**config.mk**
```make
export PLATFORM = ihp-sg13g2
export DESIGN_NAME = fetch_unit_flat
export DESIGN_NICKNAME = d
export VERILOG_FILES = /design/src/rtl/fetch_unit_pkg.sv /design/src/rtl/fetch_unit_if.sv /design/src/rtl/fetch_unit_ea_calc.sv /design/src/rtl/fetch_unit.sv /design/src/flat_wrapper.sv
export SDC_FILE = /design/constraint.sdc
export NUM_CORES = 1
export LEC_CHECK = 0
export ABC_CLOCK_PERIOD_IN_PS = 3100
export BUFFER_PORTS_ARGS = -buffer_cell sg13g2_buf_2
export CAP_MARGIN = 40
export CORE_UTILIZATION = 30
export DETAILED_ROUTE_END_ITERATION = 8
export PLACE_DENSITY = 0.45
export SLEW_MARGIN = 10
export SYNTH_ARGS = -nofsm -noshare
export SYNTH_HDL_FRONTEND = slang
export SYNTH_HIERARCHICAL = 1
export SYNTH_SLANG_ARGS = --single-unit
```
**constraint.sdc**
```tcl
create_clock -name clk -period 3.1 [get_ports clk]
set_input_delay 0.155 -clock clk [delete_from_list [all_inputs] [get_ports clk]]
set_output_delay 0.155 -clock clk [all_outputs]
set_load 0.01 [all_outputs]
```
**src/rtl/fetch_unit_pkg.sv**
```systemverilog
// Shared widths, addressing-mode codes and fetch FSM encoding used by fetch and decode.
package fetch_unit_pkg;

  localparam int REG_WIDTH  = 8;
  localparam int ADDR_WIDTH = 16;
  localparam int ZP_PAD     = ADDR_WIDTH - REG_WIDTH;

  // Group-01 addressing-mode field, opcode bits [4:2].
  typedef enum logic [2:0] {
    AM3_X_IND = 3'b000,
    AM3_ZPG   = 3'b001,
    AM3_IMM   = 3'b010,
    AM3_ABS   = 3'b011,
    AM3_IND_Y = 3'b100,
    AM3_ZPG_X = 3'b101,
    AM3_ABS_Y = 3'b110,
    AM3_ABS_X = 3'b111
  } am3_e;

  typedef enum logic [2:0] {
    FETCH_OP = 3'd0,
    OPER_LO  = 3'd1,
    OPER_HI  = 3'd2,
    PTR_LO   = 3'd3,
    PTR_HI   = 3'd4,
    CALC     = 3'd5,
    READY    = 3'd6
  } fetch_state_e;

endpackage

```
**src/rtl/fetch_unit_if.sv**
```systemverilog
// Memory read port and decoder handshake of the fetch stage; master = fetch_unit.
interface fetch_unit_if;
  import fetch_unit_pkg::*;

  logic [ADDR_WIDTH-1:0] mem_addr;
  logic                  mem_rd;
  logic [REG_WIDTH-1:0]  mem_data;
  logic                  mem_valid;
  logic [REG_WIDTH-1:0]  x_in;
  logic [REG_WIDTH-1:0]  y_in;
  logic                  pc_load;
  logic [ADDR_WIDTH-1:0] pc_in;
  logic                  instruction_done;
  logic [REG_WIDTH-1:0]  instruction;
  logic [ADDR_WIDTH-1:0] addr;
  logic                  instruction_ready;
  logic [ADDR_WIDTH-1:0] pc_out;

  modport master (
    output mem_addr, mem_rd, instruction, addr, instruction_ready, pc_out,
    input  mem_data, mem_valid, x_in, y_in, pc_load, pc_in, instruction_done
  );

  modport slave (
    input  mem_addr, mem_rd, instruction, addr, instruction_ready, pc_out,
    output mem_data, mem_valid, x_in, y_in, pc_load, pc_in, instruction_done
  );

endinterface

```
**src/rtl/fetch_unit_ea_calc.sv**
```systemverilog
// Combinational effective-address adder and zero-page pointer with page-0 wrap.
module fetch_unit_ea_calc
  import fetch_unit_pkg::*;
(
  input  am3_e                  mode,
  input  logic [REG_WIDTH-1:0]  op_lo,
  input  logic [REG_WIDTH-1:0]  op_hi,
  input  logic [REG_WIDTH-1:0]  ptr_lo,
  input  logic [REG_WIDTH-1:0]  ptr_hi,
  input  logic [REG_WIDTH-1:0]  x,
  input  logic [REG_WIDTH-1:0]  y,
  input  logic [ADDR_WIDTH-1:0] oper_addr,
  output logic [REG_WIDTH-1:0]  zp_ptr,
  output logic [ADDR_WIDTH-1:0] ea
);

  logic [REG_WIDTH-1:0]  zp_x;
  logic [ADDR_WIDTH-1:0] abs_base;
  logic [ADDR_WIDTH-1:0] ind_base;

  // Sums are kept at REG_WIDTH so page-zero indexing never carries into page 1.
  assign zp_x     = op_lo + x;
  assign zp_ptr   = (mode == AM3_X_IND) ? zp_x : op_lo;
  assign abs_base = {op_hi, op_lo};
  assign ind_base = {ptr_hi, ptr_lo};

  always_comb begin
    ea = '0;
    case (mode)
      AM3_X_IND: ea = ind_base;
      AM3_ZPG:   ea = {{ZP_PAD{1'b0}}, op_lo};
      AM3_IMM:   ea = oper_addr;
      AM3_ABS:   ea = abs_base;
      AM3_IND_Y: ea = ind_base + {{ZP_PAD{1'b0}}, y};
      AM3_ZPG_X: ea = {{ZP_PAD{1'b0}}, zp_x};
      AM3_ABS_Y: ea = abs_base + {{ZP_PAD{1'b0}}, y};
      AM3_ABS_X: ea = abs_base + {{ZP_PAD{1'b0}}, x};
      default:   ea = '0;
    endcase
  end

endmodule

```
**src/rtl/fetch_unit.sv**
```systemverilog
// 6502 fetch/effective-address stage: reads opcode, operands and pointers, presents instruction+addr.
// ZPG ready 4 cycles after opcode read (ABS 5, indirect 6); every read stalls until mem_valid.
module fetch_unit
  import fetch_unit_pkg::*;
#(
  parameter logic [ADDR_WIDTH-1:0] RESET_PC = 16'h0600
) (
  input  logic         clk,
  input  logic         reset_n,
  fetch_unit_if.master bus
);

  fetch_state_e          state, state_nxt;
  logic                  rd_armed;
  logic                  xfer;
  logic                  mem_req;
  logic [ADDR_WIDTH-1:0] req_addr;
  logic [ADDR_WIDTH-1:0] pc, pc_inc, oper_addr, addr_q, ea;
  logic [REG_WIDTH-1:0]  instr_q, op_lo, op_hi, ptr_lo, ptr_hi;
  logic [REG_WIDTH-1:0]  zp_ptr, zp_ptr_q, zp_ptr_inc;
  am3_e                  mode;

  assign mode       = am3_e'(instr_q[4:2]);
  assign pc_inc     = pc + ADDR_WIDTH'(1);
  assign zp_ptr_inc = zp_ptr_q + REG_WIDTH'(1);
  // rd_armed holds the read port idle for the first cycle out of reset.
  assign xfer       = rd_armed && bus.mem_valid;

  fetch_unit_ea_calc u_ea_calc (
    .mode      (mode),
    .op_lo     (op_lo),
    .op_hi     (op_hi),
    .ptr_lo    (ptr_lo),
    .ptr_hi    (ptr_hi),
    .x         (bus.x_in),
    .y         (bus.y_in),
    .oper_addr (oper_addr),
    .zp_ptr    (zp_ptr),
    .ea        (ea)
  );

  always_comb begin
    state_nxt = state;
    mem_req   = 1'b0;
    req_addr  = '0;
    case (state)
      FETCH_OP: begin
        mem_req  = rd_armed;
        req_addr = rd_armed ? pc : '0;
        if (xfer) state_nxt = OPER_LO;
      end
      OPER_LO: begin
        mem_req  = rd_armed;
        req_addr = pc;
        if (xfer) begin
          case (mode)
            AM3_IMM, AM3_ZPG, AM3_ZPG_X:  state_nxt = CALC;
            AM3_ABS, AM3_ABS_X, AM3_ABS_Y: state_nxt = OPER_HI;
            default:                       state_nxt = PTR_LO;
          endcase
        end
      end
      OPER_HI: begin
        mem_req  = rd_armed;
        req_addr = pc;
        if (xfer) state_nxt = CALC;
      end
      PTR_LO: begin
        mem_req  = rd_armed;
        req_addr = {{ZP_PAD{1'b0}}, zp_ptr};
        if (xfer) state_nxt = PTR_HI;
      end
      PTR_HI: begin
        mem_req  = rd_armed;
        req_addr = {{ZP_PAD{1'b0}}, zp_ptr_inc};
        if (xfer) state_nxt = CALC;
      end
      CALC:    state_nxt = READY;
      READY:   if (bus.instruction_done) state_nxt = FETCH_OP;
      default: state_nxt = FETCH_OP;
    endcase
  end

  always_ff @(posedge clk) begin
    if (!reset_n) begin
      state     <= FETCH_OP;
      rd_armed  <= 1'b0;
      pc        <= RESET_PC;
      instr_q   <= '0;
      op_lo     <= '0;
      op_hi     <= '0;
      ptr_lo    <= '0;
      ptr_hi    <= '0;
      zp_ptr_q  <= '0;
      oper_addr <= '0;
      addr_q    <= '0;
    end else begin
      state    <= state_nxt;
      rd_armed <= 1'b1;
      case (state)
        FETCH_OP: if (xfer) begin
          instr_q <= bus.mem_data;
          pc      <= pc_inc;
        end
        OPER_LO: if (xfer) begin
          op_lo     <= bus.mem_data;
          oper_addr <= pc;
          pc        <= pc_inc;
        end
        OPER_HI: if (xfer) begin
          op_hi <= bus.mem_data;
          pc    <= pc_inc;
        end
        PTR_LO: if (xfer) begin
          ptr_lo   <= bus.mem_data;
          zp_ptr_q <= zp_ptr;
        end
        PTR_HI:  if (xfer) ptr_hi <= bus.mem_data;
        CALC:    addr_q <= ea;
        READY:   if (bus.pc_load) pc <= bus.pc_in;
        default: ;
      endcase
    end
  end

  assign bus.mem_rd            = mem_req;
  assign bus.mem_addr          = req_addr;
  assign bus.instruction       = instr_q;
  assign bus.addr              = addr_q;
  assign bus.instruction_ready = (state == READY);
  assign bus.pc_out            = pc;

endmodule

```
**src/flat_wrapper.sv**
```systemverilog
// flat-port wrapper written by rule: the top's interface ports become plain ports
module fetch_unit_flat import fetch_unit_pkg::*;
#(
  parameter logic [ADDR_WIDTH-1:0] RESET_PC = 16'h0600
)
  (clk, reset_n, bus_mem_addr, bus_mem_rd, bus_instruction, bus_addr, bus_instruction_ready, bus_pc_out, bus_mem_data, bus_mem_valid, bus_x_in, bus_y_in, bus_pc_load, bus_pc_in, bus_instruction_done);
  fetch_unit_if bus_i ();
  input  logic clk;
  input  logic reset_n;
  output wire logic [$bits(bus_i.mem_addr)-1:0] bus_mem_addr;
  output wire logic [$bits(bus_i.mem_rd)-1:0] bus_mem_rd;
  output wire logic [$bits(bus_i.instruction)-1:0] bus_instruction;
  output wire logic [$bits(bus_i.addr)-1:0] bus_addr;
  output wire logic [$bits(bus_i.instruction_ready)-1:0] bus_instruction_ready;
  output wire logic [$bits(bus_i.pc_out)-1:0] bus_pc_out;
  input wire logic [$bits(bus_i.mem_data)-1:0] bus_mem_data;
  input wire logic [$bits(bus_i.mem_valid)-1:0] bus_mem_valid;
  input wire logic [$bits(bus_i.x_in)-1:0] bus_x_in;
  input wire logic [$bits(bus_i.y_in)-1:0] bus_y_in;
  input wire logic [$bits(bus_i.pc_load)-1:0] bus_pc_load;
  input wire logic [$bits(bus_i.pc_in)-1:0] bus_pc_in;
  input wire logic [$bits(bus_i.instruction_done)-1:0] bus_instruction_done;
  assign bus_mem_addr = bus_i.mem_addr;
  assign bus_mem_rd = bus_i.mem_rd;
  assign bus_instruction = bus_i.instruction;
  assign bus_addr = bus_i.addr;
  assign bus_instruction_ready = bus_i.instruction_ready;
  assign bus_pc_out = bus_i.pc_out;
  assign bus_i.mem_data = bus_mem_data;
  assign bus_i.mem_valid = bus_mem_valid;
  assign bus_i.x_in = bus_x_in;
  assign bus_i.y_in = bus_y_in;
  assign bus_i.pc_load = bus_pc_load;
  assign bus_i.pc_in = bus_pc_in;
  assign bus_i.instruction_done = bus_instruction_done;
  fetch_unit #(.RESET_PC(RESET_PC)) u_core (.clk(clk), .reset_n(reset_n), .bus(bus_i));
endmodule
```
== After elaboration in Yosys (flattened, before gate mapping) ==
Cells that the tools add are included.

* $add $sub $neg: 6
* Multiply operators: 0
* Div/mod/pow operators: 0
* $lt $le $gt $ge: 0
* Equality and inequality tests: 20
* Shift operators: 0
* Mux-type cells: 16
* Bitwise operators: 0
* Reductions and logical operators: 17

{| class="wikitable"
|+ Operator list
! cell !! number
|-
| $pmux W16 S8 || 1
|-
| $pmux W16 S4 || 1
|-
| $add A16 B8 Y16 || 3
|-
| $mux W16 || 3
|-
| $pmux W16 S2 || 1
|-
| $eq A3 B3 Y1 const B || 7
|-
| $pmux W3 S6 || 1
|-
| $add A16 B1 Y16 const B || 1
|-
| $mux W3 || 5
|-
| $ne A2 B1 Y1 const B || 7
|-
| $eq A3 B2 Y1 const B || 4
|-
| $reduce_and A2 Y1 || 5
|-
| $reduce_or A3 Y1 || 3
|-
| $add A8 B1 Y8 const B || 1
|-
| $add A8 B8 Y8 || 1
|-
| $mux W8 || 1
|-
| $eq A3 B1 Y1 const B || 2
|-
| $logic_not A3 Y1 || 2
|-
| $pmux W3 S2 || 1
|-
| $reduce_and A5 Y1 || 1
|-
| $reduce_or A5 Y1 || 1
|-
| $reduce_or A2 Y1 || 2
|-
| $reduce_and A3 Y1 || 1
|-
| $mux W1 || 2
|-
| other kinds (2) || 2
|}

* Register bits after elaboration: 100
* Latch bits: 0
* RAM bits: 0
* Bits in read-only memories: 0
* Logic and storage cells: 70
* Memories: 0

== Longest topological paths before layout ==
Gate-level depths: netlist of run 1.

* Depth in word-level cells: 5
* Depth in mapped cells: 14
* Gate-level depth less buffers: 11

== Cells and area by module ==
The synthesis of run 1 kept the hierarchy.

{| class="wikitable"
|+ Modules (own cells, without submodules)
! module !! times used !! cells each !! area an instance (um^2) !! seq. area each (um^2)
|-
| fetch_unit || 1 || 564 || 9519.6 || 4898.9
|-
| fetch_unit_ea_calc || 1 || 423 || 4384.7 || 0.0
|}

== Worst setup path after synthesis of run 1 ==
No wires, ideal clock.

* Path type: reg-to-reg
* From: reg u_core.instr_q[2] (netlist: u_core/bus.instruction[2])
* To: reg u_core.addr_q[15] (netlist: u_core/bus.addr[15])
* Library setup time: 0.117 ns
* Arrival: 1.913 ns
* Required time: 2.983 ns
* Path slack: 1.070 ns
* Cell stages (with the launch flop): 15
* Buffers on the path: 3
* Period minus slack after synthesis: 2.030 ns
* Cell sequence: dfrbpq_1 > buf_8 > nand3_1 > buf_4 > buf_16 > mux2_2 > nand2_2 > a221oi_1 > and4_1 > nand4_1 > nand3_1 > o21ai_1 > or4_1 > mux2_1 > and2_1

* Cells in the longest elaborated chain, start to end: 2
* Elaborated cells between the ends (all ways): 9
* Those cells by class: 7 x eq/ne; 1 x mux; 1 x reduce/logical

{| class="wikitable"
|+ RTL lines
! what !! line !! RTL
|-
| from (decl) || fetch_unit.sv:19 || <nowiki>logic [REG_WIDTH-1:0] instr_q, op_lo, op_hi, ptr_lo, ptr_hi;</nowiki>
|-
| from (signal assigned) || fetch_unit.sv:102 || <nowiki>instr_q <= bus.mem_data;</nowiki>
|-
| $eq A3 B3 Y1 (tied with other cells) || fetch_unit_ea_calc.sv:29 || <nowiki>case (mode)</nowiki>
|-
| $pmux W16 S8 * || fetch_unit_ea_calc.sv:29 ||
|-
| via u_core.ea[15] || fetch_unit.sv:18 || <nowiki>logic [ADDR_WIDTH-1:0] pc, pc_inc, oper_addr, addr_q, ea;</nowiki>
|-
| to (signal assigned) || fetch_unit.sv:96 || <nowiki>addr_q <= '0;</nowiki>
|-
| to (signal assigned) || fetch_unit.sv:119 || <nowiki>CALC: addr_q <= ea;</nowiki>
|-
| to (decl) || fetch_unit.sv:18 ||
|}

Mark *: on every way through the listed nets, which the timed path passes. The rest lies on a longest branch.
A chain may end at the register's enable or synchronous reset.

== Final worst setup path of run 1 ==
* From: reg u_core.instr_q[2] (netlist: u_core/bus.instruction[2])
* To: reg u_core.addr_q[7] (netlist: u_core/bus.addr[7])

The elaborated chain is that of the path after synthesis.

==> results.sh, run 1 <==
export IMPL_fmax_mhz=399
export IMPL_synth_area_um2=13900
export IMPL_seq_area_frac_synth_pct=35.2
export IMPL_layout_common_cells="nand2_1 (119), a21oi_1 (110), buf_2 (102)"
export IMPL_grt_pass1_wl_um=52900
export IMPL_core_rowCount=56
export IMPL_cts_sinks=100
export IMPL_rrSetupSlack_ns=0.60
export IMPL_synth_comb_area_leader="simple AND/OR/NAND/NOR gates"
export IMPL_htree_levels=4
export IMPL_finalCriticalPeriod_ns=2.50
export IMPL_violations="fanout limit"
export IMPL_peakVddDrop_mv=2.86
export IMPL_n_antenna_cell=0
export IMPL_drt_wirelength_per_cell_um=29.2
export IMPL_cts_root_buf="buf_8"
export IMPL_gp_congestion=0.501
export IMPL_tns_ns=0
export IMPL_crit_path_end_kind="flip-flop"
export IMPL_ant_nets=0
export IMPL_cts_setup_buffers=0
export IMPL_hpwl_um=28600
export IMPL_port_buffers=102
export IMPL_grt_use_metal4_pct=0
export IMPL_rsz0062_at_grt="no"
export IMPL_worst_slew_pin_slew_ns=0.633
export IMPL_grt_ovfl_total=0
export IMPL_yosysWarnings=5
export IMPL_final_common_cell="nand2_1"
export IMPL_nWellTaps=0
export IMPL_maxCapViolCount=0
export IMPL_fin_skew_ns=0.00623
export IMPL_cp_arrival_ns=2.70
export IMPL_yosys_area_share_simple_pct=25.8
export IMPL_outcome="finished, violations left"
export IMPL_drv_slew=0
export IMPL_synth_mux_area_share_pct=6.67
export IMPL_slew_headroom_pct=74.7
export IMPL_use_metal2_pct=17.3
export IMPL_grt_pass1_vias=7453
export IMPL_die_area_um2=62600
export IMPL_grt_usage_pct=7.51
export IMPL_p_leak_nw=1890
export IMPL_cp_start_kind="flip-flop"
export IMPL_finalCritPeriodShare_pct=80.8
export IMPL_synthToLayoutAreaGrowth_pct=14.4
export IMPL_die_w_um=250
export IMPL_postCtsHoldBufs=0
export IMPL_top_usage_layer="Metal2"
export IMPL_cts_repair_resized=0
export IMPL_synth_flop_cell="dfrbpq_1"
export IMPL_final_nets=1235
export IMPL_ys_types=38
export IMPL_drv_fanout=1
export IMPL_cts_reportedPaths_clkPinSlew_ns=0.03
export IMPL_core_um2=45400
export IMPL_io_pins=103
export IMPL_synth_compound_area_share_pct=17.4
export IMPL_drt_initial_drc_count=270
export IMPL_wl_um=35100
export IMPL_synth_xor_area_share_pct=6.68
export IMPL_cts_max_path_buffers=2
export IMPL_critPathRequiredTime_ns=3.29
export IMPL_crit_type="reg2reg"
export IMPL_hold_path_class="in2reg"
export IMPL_p_per_area_nw_per_um2=211
export IMPL_tritoncts="done"
export IMPL_numCtsBuffers=17
export IMPL_vias_per_cell=5.93
export IMPL_syn_avg_cell_area_um2=14.1
export IMPL_dieHeight_um=250
export IMPL_antenna_found_initial=0
export IMPL_synth_seq_cells=100
export IMPL_finalHoldViolations=0
export IMPL_grtUsagemetal3_pct=13.0
export IMPL_drive_above_1_share_pct=11.0
export IMPL_power_mw=3.35
export IMPL_drc=0
export IMPL_dr_pass1_iters=4
export IMPL_initial_core_util_pct=30.6
export IMPL_clk_latency_ns=0.30
export IMPL_path_max_fanout=8
export IMPL_vias=7111
export IMPL_grt_max_degree=17
export IMPL_setup_viol=0
export IMPL_postSynthCellCount=987
## cells in the mapped netlist, types with 4 or more instances
master	count	area, um2
nand2_1	119	864
a21oi_1	110	998
dfrbpq_1	100	4900
nand2b_1	67	608
o21ai_1	67	608
nor2_1	63	457
and2_1	58	526
buf_1	58	421
mux2_1	50	907
xnor2_1	39	566
a22oi_1	32	347
nand3_1	25	227
xor2_1	25	363
inv_1	21	114
a21o_1	18	229
a221oi_1	16	232
nor3_1	14	127
buf_2	13	118
buf_8	13	307
or2_1	12	109
nand4_1	11	120
buf_4	9	131
nor2b_1	8	72.6
and4_1	6	87.1
nand3b_1	6	76.2
nor4_1	5	54.4
or4_1	4	58.1
## where the power goes
part / internal, mW / total [mW] / switching, mW
combinational: 0.131 / 0.346 / 0.214
sequential: 1.78 / 1.80 / 0.0264
clock: 0.785 / 1.20 / 0.418
total: 2.69 / 3.35 / 0.659
## stage by stage
step / setup WS (ns) / instances / utilization [%] / cell area, um2 / hold slack (ns)
after floorplan: 1.07 / 1086 / - / 14600 / 0.187
after global placement: 0.703 / 1171 / 33.2 / 15100 / 0.296
after detailed placement: 0.612 / 1171 / 33.2 / 15100 / 0.298
after CTS: 0.613 / 1200 / 35.0 / 15900 / 0.0382
after global routing: 0.390 / 1200 / 35.0 / 15900 / 0.0334
final: 0.597 / 1200 / 35.0 / 15900 / 0.0586
## critical path: stages, from the launching register on
cell and delay [ns]:
dfrbpq_1 0.26, nand3_1 0.39, buf_1 0.25, mux2_1 0.20
xor2_1 0.15, and3_2 0.19, a21oi_1 0.11, o21ai_1 0.22
mux2_1 0.21, a22oi_1 0.09, nand4_1 0.13, mux2_1 0.13
and2_1 0.07
## cells by family after synthesis
family          Yosys count
simple gates            412
flops                   100
buf+inv                 116
xor+xnor                 64
compound gates          243
other cells               1
mux                      51
## metal layers
layer | part of all wire, % | wire length [um] | vias up
Metal1 | - | - | 3750
Metal3 | 48 | 16900 | 98
Metal4 | 1.5 | 539 | 0
Metal2 | 50 | 17600 | 3263
Metal5 | 0 | 0 | -
## worst paths after layout
kind                                           from                           endpoint  cells after the start
min reg2reg        u_core/oper_addr[1]$_SDFFE_PN0P_   u_core/oper_addr[1]$_SDFFE_PN0P_                      2
max reg2reg  u_core/bus.instruction[2]$_SDFFE_PN0P_    u_core/bus.addr[7]$_SDFFE_PN0P_                     12
min                                    bus_pc_in[0]  u_core/bus.pc_out[0]$_SDFFE_PN0P_                      3
max          u_core/bus.instruction[2]$_SDFFE_PN0P_    u_core/bus.addr[7]$_SDFFE_PN0P_                     12
## area by class of cell
cell class | count | area, um2
sequential | 100 | 4900
clock buffer | 17 | 749
timing repair buffer | 179 | 1480
inverter | 22 | 122
clock inverter | 12 | 65.3
multi-input combinational | 770 | 7860
fill | 3077 | 29500
tie | 100 | 726
## registers in the layout, indices dropped and copies added (netlist names)
| signal | cells |
|---|---|
| u_core/state | 3 |
| u_core/oper_addr | 16 |
| u_core/bus.pc_out | 16 |
| u_core/op_lo | 8 |
| u_core/ptr_hi | 8 |
| u_core/rd_armed | 1 |
| u_core/ptr_lo | 8 |
| u_core/zp_ptr_q | 8 |
| u_core/bus.instruction | 8 |
| u_core/bus.addr | 16 |
| u_core/op_hi | 8 |
Note: power is estimated with default switching activity, not from simulation.
==> run 2: changes to the inputs <==
--- a/config.mk
+++ b/config.mk
@@ -5,12 +5,13 @@
 export SDC_FILE = /design/constraint.sdc
 export NUM_CORES = 1
 export LEC_CHECK = 0
-export ABC_CLOCK_PERIOD_IN_PS = 3100
+export ABC_AREA = 1
+export ABC_CLOCK_PERIOD_IN_PS = 2000
 export BUFFER_PORTS_ARGS = -buffer_cell sg13g2_buf_2
 export CAP_MARGIN = 40
 export CORE_UTILIZATION = 30
 export DETAILED_ROUTE_END_ITERATION = 8
-export PLACE_DENSITY = 0.45
+export PLACE_DENSITY = 0.48
 export SLEW_MARGIN = 10
 export SYNTH_ARGS = -nofsm -noshare
 export SYNTH_HDL_FRONTEND = slang
==> constraint.sdc (replaced) <==
create_clock -name clk -period 2 [get_ports clk]
set_input_delay 0.1 -clock clk [delete_from_list [all_inputs] [get_ports clk]]
set_output_delay 0.1 -clock clk [all_outputs]
set_load 0.01 [all_outputs]
==> run 2 against run 1 <==
Compared with the run above: clock power is 54% higher; sequential power rose by 57%; final cell count is 3.3% higher; the flow finishes with violations (fanout limit, setup timing); die area fell by 13%; global-route usage fell by 0.36 points; synthesized area decreased by 15%; wire length decreased by 16%; register-to-register slack worse by 0.78 ns; combinational power up 54%.
==> results.sh, run 2 <==
export IMPL_outcome="finished, violations left"
export IMPL_violations="fanout limit, setup timing"
export IMPL_finalWorstSetupSlack_ns=-0.239
export IMPL_setup_viol=4
export IMPL_drive_above_1_share_pct=13.8
export IMPL_drv_slew=0
export IMPL_drc=0
export IMPL_cts_root_buf="buf_8"
export IMPL_nWellTaps=0
export IMPL_layout_common_cells="inv_1 (160), o21ai_1 (131), buf_1 (127)"
export IMPL_syn_avg_cell_area_um2=12.9
export IMPL_yosysMostFrequentCell="inv_1"
export IMPL_cts_sinks=100
export IMPL_antenna_found_initial=0
export IMPL_initial_core_util_pct=30.3
export IMPL_postSynthCellCount=912
export IMPL_ys_types=31
export IMPL_rsz0062_at_grt="yes"
export IMPL_yosysWarnings=5
export IMPL_wl_um=29300
export IMPL_final_nets=1275
export IMPL_peakVddDrop_mv=7.58
export IMPL_fin_skew_ns=0.00495
export IMPL_p_per_area_nw_per_um2=346
export IMPL_synthToLayoutAreaGrowth_pct=27.7
export IMPL_tritoncts="done"
export IMPL_dieHeight_um=233
export IMPL_grt_usage_pct=7.15
export IMPL_slew_headroom_pct=83.7
export IMPL_clk_latency_ns=0.30
export IMPL_drt_wirelength_per_cell_um=23.6
export IMPL_drv_fanout=1
export IMPL_synth_seq_cells=100
export IMPL_cp_arrival_ns=2.14
export IMPL_worst_slew_pin_slew_ns=0.408
export IMPL_grt_max_degree=17
export IMPL_die_area_um2=54300
export IMPL_cp_start_kind="flip-flop"
export IMPL_grt_ovfl_total=0
export IMPL_fin_util_pct=38.7
export IMPL_gp_congestion=0.513
export IMPL_hpwl_um=24000
export IMPL_vias_per_cell=5.44
export IMPL_vias=6748
export IMPL_finalHoldViolations=0
export IMPL_yosysTopAreaCell="dfrbpq_1"
export IMPL_ant_nets=0
export IMPL_cts_max_path_buffers=2
export IMPL_port_buffers=102
export IMPL_io_pins=103
export IMPL_hold_path_class="in2reg"
export IMPL_finalCriticalPeriod_ns=2.24
export IMPL_cts_reportedPaths_clkPinSlew_ns=0.03
export IMPL_crit_type="reg2out"
export IMPL_path_max_fanout=2
export IMPL_synth_top_cell_area_share_pct=41.6
export IMPL_grt_pass1_vias=6874
export IMPL_core_rowCount=52
export IMPL_drt_initial_drc_count=374
export IMPL_synthTopCellsByArea="dfrbpq_1 (42%), o21ai_1 (10%), a21oi_1 (9.4%), nand2_1 (8.4%), inv_1 (6.9%)"
export IMPL_tns_ns=-0.700
export IMPL_core_um2=38900
export IMPL_regArea_um2=4910
export IMPL_finalCritPeriodShare_pct=112
export IMPL_synth_commonest_cells="inv_1 (149), nand2_1 (137), o21ai_1 (131)"
export IMPL_multiInputGateArea_um2=5750
export IMPL_seq_area_frac_synth_pct=41.6
export IMPL_die_w_um=233
export IMPL_maxCapViolCount=0
export IMPL_dr_pass1_iters=4
export IMPL_synth_area_um2=11800
export IMPL_numCtsBuffers=17
export IMPL_nFillCells=2601
export IMPL_synth_flop_cell="dfrbpq_1"
export IMPL_critPathRequiredTime_ns=1.90
export IMPL_fmax_mhz=447
export IMPL_htree_levels=4
export IMPL_grt_pass1_wl_um=44400
export IMPL_crit_path_end_kind="primary output"
export IMPL_final_common_cell="inv_1"
export IMPL_p_leak_nw=1540
export IMPL_n_antenna_cell=0
## run 2: what timing repair did
item	CTS	global route
setup buffers	18	31
pin swaps	7	42
resized for setup	4	25
hold endpoints to repair	3	0
hold buffers	2	0
endpoints found under the setup margin	11	26
## run 2: layer usage
metal / share of wire, % / track usage [%] / vias up / wire, um
Metal1: - / - / 3639 / -
Metal2: 48 / 15.7 / 3002 / 14000
Metal3: 50 / 13.1 / 107 / 14700
Metal4: 2.1 / 0 / 0 / 624
Metal5: 0 / 0 / - / 0
## run 2: cell type report
type	count	area share (%)
Tie cell	100	4.83
Inverter	152	5.57
Clock buffer	17	4.98
Multi-Input combinational cell	619	38.2
Timing Repair Buffer	240	13.3
Clock inverter	12	0.434
Sequential cell	100	32.6
## run 2: worst paths after layout
| path | from | end | slack, ns | cells after the start |
|---|---|---|---|---|
| hold reg to reg | u_core/bus.addr[6]$_SDFFE_PN0P_ | u_core/bus.addr[6]$_SDFFE_PN0P_ | 0.28 | 2 |
| setup reg to reg | u_core/op_lo[1]$_SDFFE_PN0P_ | u_core/zp_ptr_q[7]$_SDFFE_PN0P_ | -0.18 | 23 |
| hold / removal | bus_pc_in[5] | u_core/bus.pc_out[5]$_SDFFE_PN0P_ | 0.04 | 3 |
| setup / recovery | u_core/op_lo[1]$_SDFFE_PN0P_ | bus_mem_addr[7] | -0.24 | 19 |
## run 2: kinds of logic after synthesis
logic type,after synthesis,share of synthesized area [%]
AO/OA/AOI/OAI,285,23.0
XOR/XNOR,27,3.33
buffers and inverters,192,10.1
flip-flops,100,41.6
multiplexers,2,0.308
other,1,0.0617
AND/OR/NAND/NOR,305,21.6
## run 2: through the flow
| step | hold slack, ns | cell area [um2] | worst slack, ns | power [mW] | instances |
|---|---|---|---|---|---|
| after CTS | 0.0126 | 14800 | -0.260 | 5.23 | 1215 |
| after floorplan | 0.132 | 12500 | 0.0484 | 3.13 | 1011 |
| after detailed placement | 0.240 | 13800 | 0.00478 | 3.34 | 1166 |
| final | 0.0408 | 15000 | -0.239 | 5.21 | 1240 |
| after global placement | 0.240 | 13800 | 0.0284 | 3.34 | 1166 |
| after global routing | 0.00842 | 15000 | -0.447 | 5.41 | 1240 |
## run 2: report_power, final
group	total [mW]	internal, mW	switching [mW]
clock	1.85	1.22	0.634
combinational	0.534	0.199	0.335
sequential	2.82	2.78	0.0389
## run 2: critical path, cell delays in order (launching register included)
cell,delay [ns]
dfrbpq_2,0.19
xor2_1,0.13
inv_1,0.05
o21ai_1,0.11
nand2_1,0.08
o21ai_1,0.06
nand2_1,0.07
o21ai_1,0.07
nand2_1,0.08
o21ai_1,0.09
nand2_1,0.08
o21ai_1,0.06
nand2_1,0.07
o21ai_1,0.06
xnor2_1,0.12
nand2_1,0.07
o21ai_1,0.11
a22oi_1,0.13
o21ai_1,0.08
buf_2,0.12
